File: src/rtl/mem_xfer_pkg.sv
// Shared constants and phase decode for the memory-transfer core.
package mem_xfer_pkg;

  localparam int DATA_W  = 8;
  localparam int A_DEPTH = 8;
  localparam int B_DEPTH = 4;
  localparam int CNT_W   = 5;
  localparam int ADDR_W  = $clog2(A_DEPTH);

  // Write phase fills A; read phase spends two steps per memory B entry.
  localparam logic [CNT_W-1:0] WR_END   = CNT_W'(A_DEPTH - 1);
  localparam logic [CNT_W-1:0] RD_END   = CNT_W'(A_DEPTH - 1 + 2 * B_DEPTH);
  localparam logic [CNT_W-1:0] DONE_CNT = CNT_W'(A_DEPTH + 2 * B_DEPTH);

  typedef enum logic [1:0] {
    PH_WRITE,
    PH_READ,
    PH_DONE
  } phase_t;

  function automatic phase_t phase_of(input logic [CNT_W-1:0] cnt);
    if (cnt <= WR_END)      return PH_WRITE;
    else if (cnt <= RD_END) return PH_READ;
    else                    return PH_DONE;
  endfunction

endpackage

File: src/rtl/mem_xfer_ctrl.sv
// Step counter and strobe decode for the memory-transfer sequence.
// Optional done output with MEM_XFER_DONE_EN.
//   state    | meaning
//   PH_WRITE | counter 0..7, write memory A and advance AddrA
//   PH_READ  | counter 8..15, read pairs; odd steps strobe memory B
//   PH_DONE  | counter 16, idle until reset
module mem_xfer_ctrl
  import mem_xfer_pkg::*;
(
  input  logic             clock,
  input  logic             Reset,
  output logic [CNT_W-1:0] counter,
  output logic             wea,
  output logic             inca,
  output logic             web,
  output logic             incb
`ifdef MEM_XFER_DONE_EN
  ,
  output logic             done
`endif
);

  phase_t phase;

  always_ff @(posedge clock or posedge Reset) begin
    if (Reset)
      counter <= '0;
    else if (counter != DONE_CNT)
      counter <= counter + 1'b1;
  end

  assign phase = phase_of(counter);

  // Strobes are decoded from the step directly so step 0 already writes;
  // Reset gates them so no write lands while reset is held.
  always_comb begin
    wea  = 1'b0;
    inca = 1'b0;
    web  = 1'b0;
    incb = 1'b0;
    if (!Reset) begin
      case (phase)
        PH_WRITE: begin
          wea  = 1'b1;
          inca = 1'b1;
        end
        PH_READ: begin
          inca = 1'b1;
          web  = counter[0];
          incb = counter[0];
        end
        default: ;
      endcase
    end
  end

`ifdef MEM_XFER_DONE_EN
  assign done = !Reset && (phase == PH_DONE);
`endif

endmodule

File: src/rtl/mem_transfer_core.sv
// Memory A, its address counter and the pair add/sub combiner feeding memory B.
// Optional done output with MEM_XFER_DONE_EN.
module mem_transfer_core
  import mem_xfer_pkg::*;
(
  input  logic              clock,
  input  logic              Reset,
  input  logic [DATA_W-1:0] DataInA,
  output logic              WEA,
  output logic              IncA,
  output logic              WEB,
  output logic              IncB,
  output logic [ADDR_W-1:0] AddrA,
  output logic [DATA_W-1:0] Dout1,
  output logic [DATA_W-1:0] Dout2,
  output logic [DATA_W-1:0] ADDOut,
  output logic [DATA_W-1:0] SUBOut,
  output logic [DATA_W-1:0] DataInB,
  output logic [CNT_W-1:0]  counter
`ifdef MEM_XFER_DONE_EN
  ,
  output logic              done
`endif
);

  logic [DATA_W-1:0] mem_a [A_DEPTH];

  mem_xfer_ctrl u_ctrl (
    .clock   (clock),
    .Reset   (Reset),
    .counter (counter),
    .wea     (WEA),
    .inca    (IncA),
    .web     (WEB),
    .incb    (IncB)
`ifdef MEM_XFER_DONE_EN
    ,
    .done    (done)
`endif
  );

  // No reset on the array: contents survive a mid-sequence reset.
  always_ff @(posedge clock) begin
    if (WEA)
      mem_a[AddrA] <= DataInA;
  end

  always_ff @(posedge clock or posedge Reset) begin
    if (Reset)
      AddrA <= '0;
    else if (IncA)
      AddrA <= AddrA + 1'b1;
  end

  always_ff @(posedge clock or posedge Reset) begin
    if (Reset)
      Dout2 <= '0;
    else
      Dout2 <= Dout1;
  end

  assign Dout1   = mem_a[AddrA];
  assign ADDOut  = Dout1 + Dout2;
  assign SUBOut  = Dout1 - Dout2;
  assign DataInB = (Dout1 > Dout2) ? SUBOut : ADDOut;

endmodule

File: config.mk
export PLATFORM = asap7
export DESIGN_NAME = mem_transfer_core
export DESIGN_NICKNAME = d
export VERILOG_FILES = /design/src/rtl/mem_xfer_pkg.sv /design/src/rtl/mem_xfer_ctrl.sv /design/src/rtl/mem_transfer_core.sv
export SDC_FILE = /design/constraint.sdc
export NUM_CORES = 1
export LEC_CHECK = 0
export BUFFER_PORTS_ARGS = -buffer_cell BUFx4_ASAP7_75t_R
export CAP_MARGIN = 20
export CORE_MARGIN = 1
export CORE_UTILIZATION = 35
export CORNER = BC
export CTS_CLUSTER_DIAMETER = 25
export CTS_CLUSTER_SIZE = 16
export DETAILED_ROUTE_END_ITERATION = 6
export PLACE_DENSITY = 0.64
export SLEW_MARGIN = 0
export SYNTH_ARGS = -nofsm -noshare
export SYNTH_HDL_FRONTEND = slang
export SYNTH_HIERARCHICAL = 1
export SYNTH_MINIMUM_KEEP_SIZE = 0
export SYNTH_SLANG_ARGS = --single-unit
File: constraint.sdc
# times in ps, capacitances in fF
create_clock -name clock -period 855 [get_ports clock]
set_input_delay 85.5 -clock clock [delete_from_list [all_inputs] [get_ports clock]]
set_output_delay 85.5 -clock clock [all_outputs]
set_load 0.5 [all_outputs]
==> qor.yml <==
status:
  outcome: "completed"
hold_path:
  holdPathStages: 2
  hold_class: "register to register"
sta:
  totalNegativeSetupSlack_ps: 0
  slew_viol_final: 0
  layout_min_cycle_time_ps: 629.3
  tightest_slew_ps: 160.4
  fmaxAchievable_mhz: 1589
  skew_ps: 2.801
  slew_headroom_pct: 49.88
  rsz0062_at_grt: "false"
  setup_violations: 0
  min_period_over_period_pct: 73.60
  hold_ws_ps: 45.11
  final-hold-violation-count: 0
route:
  drc: 0
  drt-vias-per-instance: 6.843
  ant_nets: 0
  vias: 4626
  routedWlPerCell_um: 2.009
  dr.pass1.iters: 4
  drt-initial-drc-count: 131
  drt-total-wl_um: 1358
critical_path:
  r2r_cells: 5
  critPathKind: "register to output port"
  worst_setup_path_end_kind: "output port"
  arrival_ps: 544
  cp.depth: 15
  cp_slowest_stage_delay_ps: 62
  path_delay_family: "compound AO/OA/AOI/OAI gates"
  crit_top_cell: "OR2x2"
  crit_buf_inv: 3
  path_max_fanout: 69
  crit_slowest_cell: "INVx1"
  cp-start-kind: "register"
  crit_chain: "BUFx3, INVx1, OA211x2, AO21x1, OA21x2, OR2x2, FAx1, OR2x2, OA31x2, AO221x1, AND4x1, AOI211x1, AND2x2, AO21x2, BUFx4"
  critPathRequiredTime_ps: 770
floorplan:
  num_io_pins: 62
  die_h_um: 15.81
  initial_utilization_pct: 35.93
  core.rowCount: 50
  core_area_um2: 185.9
  die_x_um: 15.81
  die-area_um2: 250.1
finish:
  fin_util_pct: 41.07
  drive_gt1_share_pct: 31.60
  nNetsFinal: 585
  fin_area_um2: 76.34
  fillers: 899
  diodes: 0
  area_growth_pct: 14.30
placed_design:
  dpl_cell_area_um2: 73.73
  dp_hpwl_um: 1020
  gp_congestion: 0.5650
  io_buffers: 61
global_routing:
  track_usage_pct: 6.589
  grt_pass1_wl_um: 2094
  grt_max_degree: 70
  gr-total-overflow: 0
  grt_pass1_vias: 4191
logic_synthesis:
  synth-seq-cells: 80
  async_flop_share_pct: 20.00
  yosysSeqAreaShare_pct: 37.02
  syn_inst: 517
  yosysWarnings: 33
  syn_avg_cell_area_um2: 0.1292
  synth_flop_cell: "DFFHQNx1"
  yosys.cell_types.count: 43
  post_synth_instance_area_um2: 66.79
cts:
  cts_buffers: 9
  clock_latency_ps: 48
  cts.htree.levels: 3
  ctsRootBufferMaster: "BUFx4"
  clk_path_buf_depth: 2
  cts_setup_buffers: 0
  hold_buffers: 0
  cts_tree: "built"
  cts.clk_slew.worst_paths_ps: 19
  cts_resized: 0
  numClockSinks: 80
job:
  drv_cap: 0
-- state kept, by name (all words and copies together) (netlist names) --
name / count
u_ctrl/counter: 5
Dout2: 8
AddrA: 3
mem_a: 64
-- layout by cell type (no fill, tap or decap), types with 17 or more instances in the layout --
master / count
NAND2x1: 36
OA211x2: 29
AO21x1: 75
AND2x2: 17
INVx1: 52
AND3x1: 20
DFFHQNx1: 64
NOR2x1: 60
BUFx4: 70
-- metrics by stage --
| step | cells | worst slack [ps] |
|---|---|---|
| after global placement | 660 | 298.4 |
| after floorplan | 531 | 423.0 |
| final | 676 | 225.7 |
| after CTS | 676 | 228.2 |
| after detailed placement | 660 | 284.6 |
| after global routing | 676 | 203.3 |
-- synth_stat cells (2+ instances only) --
| library cell | instances | area [µm²] |
|---|---|---|
| OR3x1 | 16 | 1.400 |
| AO32x1 | 5 | 0.5832 |
| DFFASRHQNx1 | 16 | 6.065 |
| AO221x1 | 4 | 0.5832 |
| NOR3x1 | 6 | 0.9623 |
| OA33x2 | 2 | 0.2916 |
| FAx1 | 4 | 0.8165 |
| XNOR2x1 | 4 | 0.6998 |
| XNOR2x2 | 11 | 1.764 |
| NAND2x1 | 36 | 3.149 |
| MAJx2 | 6 | 0.7873 |
| AOI21x1 | 2 | 0.2333 |
| OAI21x1 | 5 | 0.5832 |
| XOR2x2 | 6 | 0.9623 |
| INVx2 | 2 | 0.1166 |
| OA31x2 | 5 | 1.094 |
| AND3x1 | 20 | 1.750 |
| AO21x2 | 3 | 0.3062 |
| OA211x2 | 29 | 3.383 |
| OR4x1 | 2 | 0.2041 |
| BUFx3 | 6 | 0.5249 |
| BUFx2 | 23 | 1.677 |
| AO21x1 | 75 | 6.561 |
| BUFx6f | 3 | 0.4374 |
| AOI211x1 | 3 | 0.5249 |
| AND2x2 | 17 | 1.487 |
| NOR2x1 | 60 | 5.249 |
| OR2x2 | 7 | 0.6124 |
| TIEHIx1 | 2 | 0.08748 |
| DFFHQNx1 | 64 | 18.66 |
| OA21x2 | 10 | 1.021 |
| INVx1 | 52 | 2.274 |
-- layout make-up --
type                            count  area, µm²  share of cell area (%)
Clock buffer                       15      2.537                   3.323
Timing Repair Buffer               62      6.313                   8.270
Inverter                           54      2.391                   3.132
Tap cell                          100      2.916                   3.820
Tie cell                           16     0.6998                  0.9167
Multi-Input combinational cell    348      36.68                   48.05
Clock inverter                      1    0.07290                 0.09549
Sequential cell                    80      24.73                   32.39
-- path summary, 6_finish.rpt --
path | start | end | slack, ps
min in group asynchronous | Reset | u_ctrl/counter[1]$_DFFE_PP0P_ | 50
worst max register to register | AddrA[1]$_DFFE_PP0P_ | mem_a[2][5]$_DFFE_PP_ | 557
worst min-delay path | mem_a[3][5]$_DFFE_PP_ | mem_a[3][5]$_DFFE_PP_ | 45
worst max-delay path | AddrA[0]$_DFFE_PP0P_ | DataInB[1] | 226
worst min register to register | mem_a[3][5]$_DFFE_PP_ | mem_a[3][5]$_DFFE_PP_ | 45
max in group asynchronous | Reset | Dout2[3]$_DFF_PP0_ | 781
-- per-layer routing --
layer	vias up	global-route usage, %	wire length [µm]
M1	1819	-	-
M2	2532	16.18	606
M3	249	12.28	612
M4	26	2.226	116
M5	0	1.520	23
M6	0	0	0
M7	-	0	0
-- worst min-delay path: cells and delay by family (launching register included) --
family / cells / cell delay [ps]
AOI/OAI and AO/OA: 1 / 15
DFF: 1 / 36
buffers and inverters: 1 / 7
-- cell families after synthesis --
family / synth area share (%)
adders and majority gates: 2.401
and+or+nand+nor: 23.62
buffers and inverters: 7.924
DFF: 37.02
AOI/OAI and AO/OA: 23.77
other: 0.1310
xor gates and xnor gates: 5.130
Power is not shown: default switching activity piles up to over one toggle a cycle in this logic, so the estimate is an artifact.
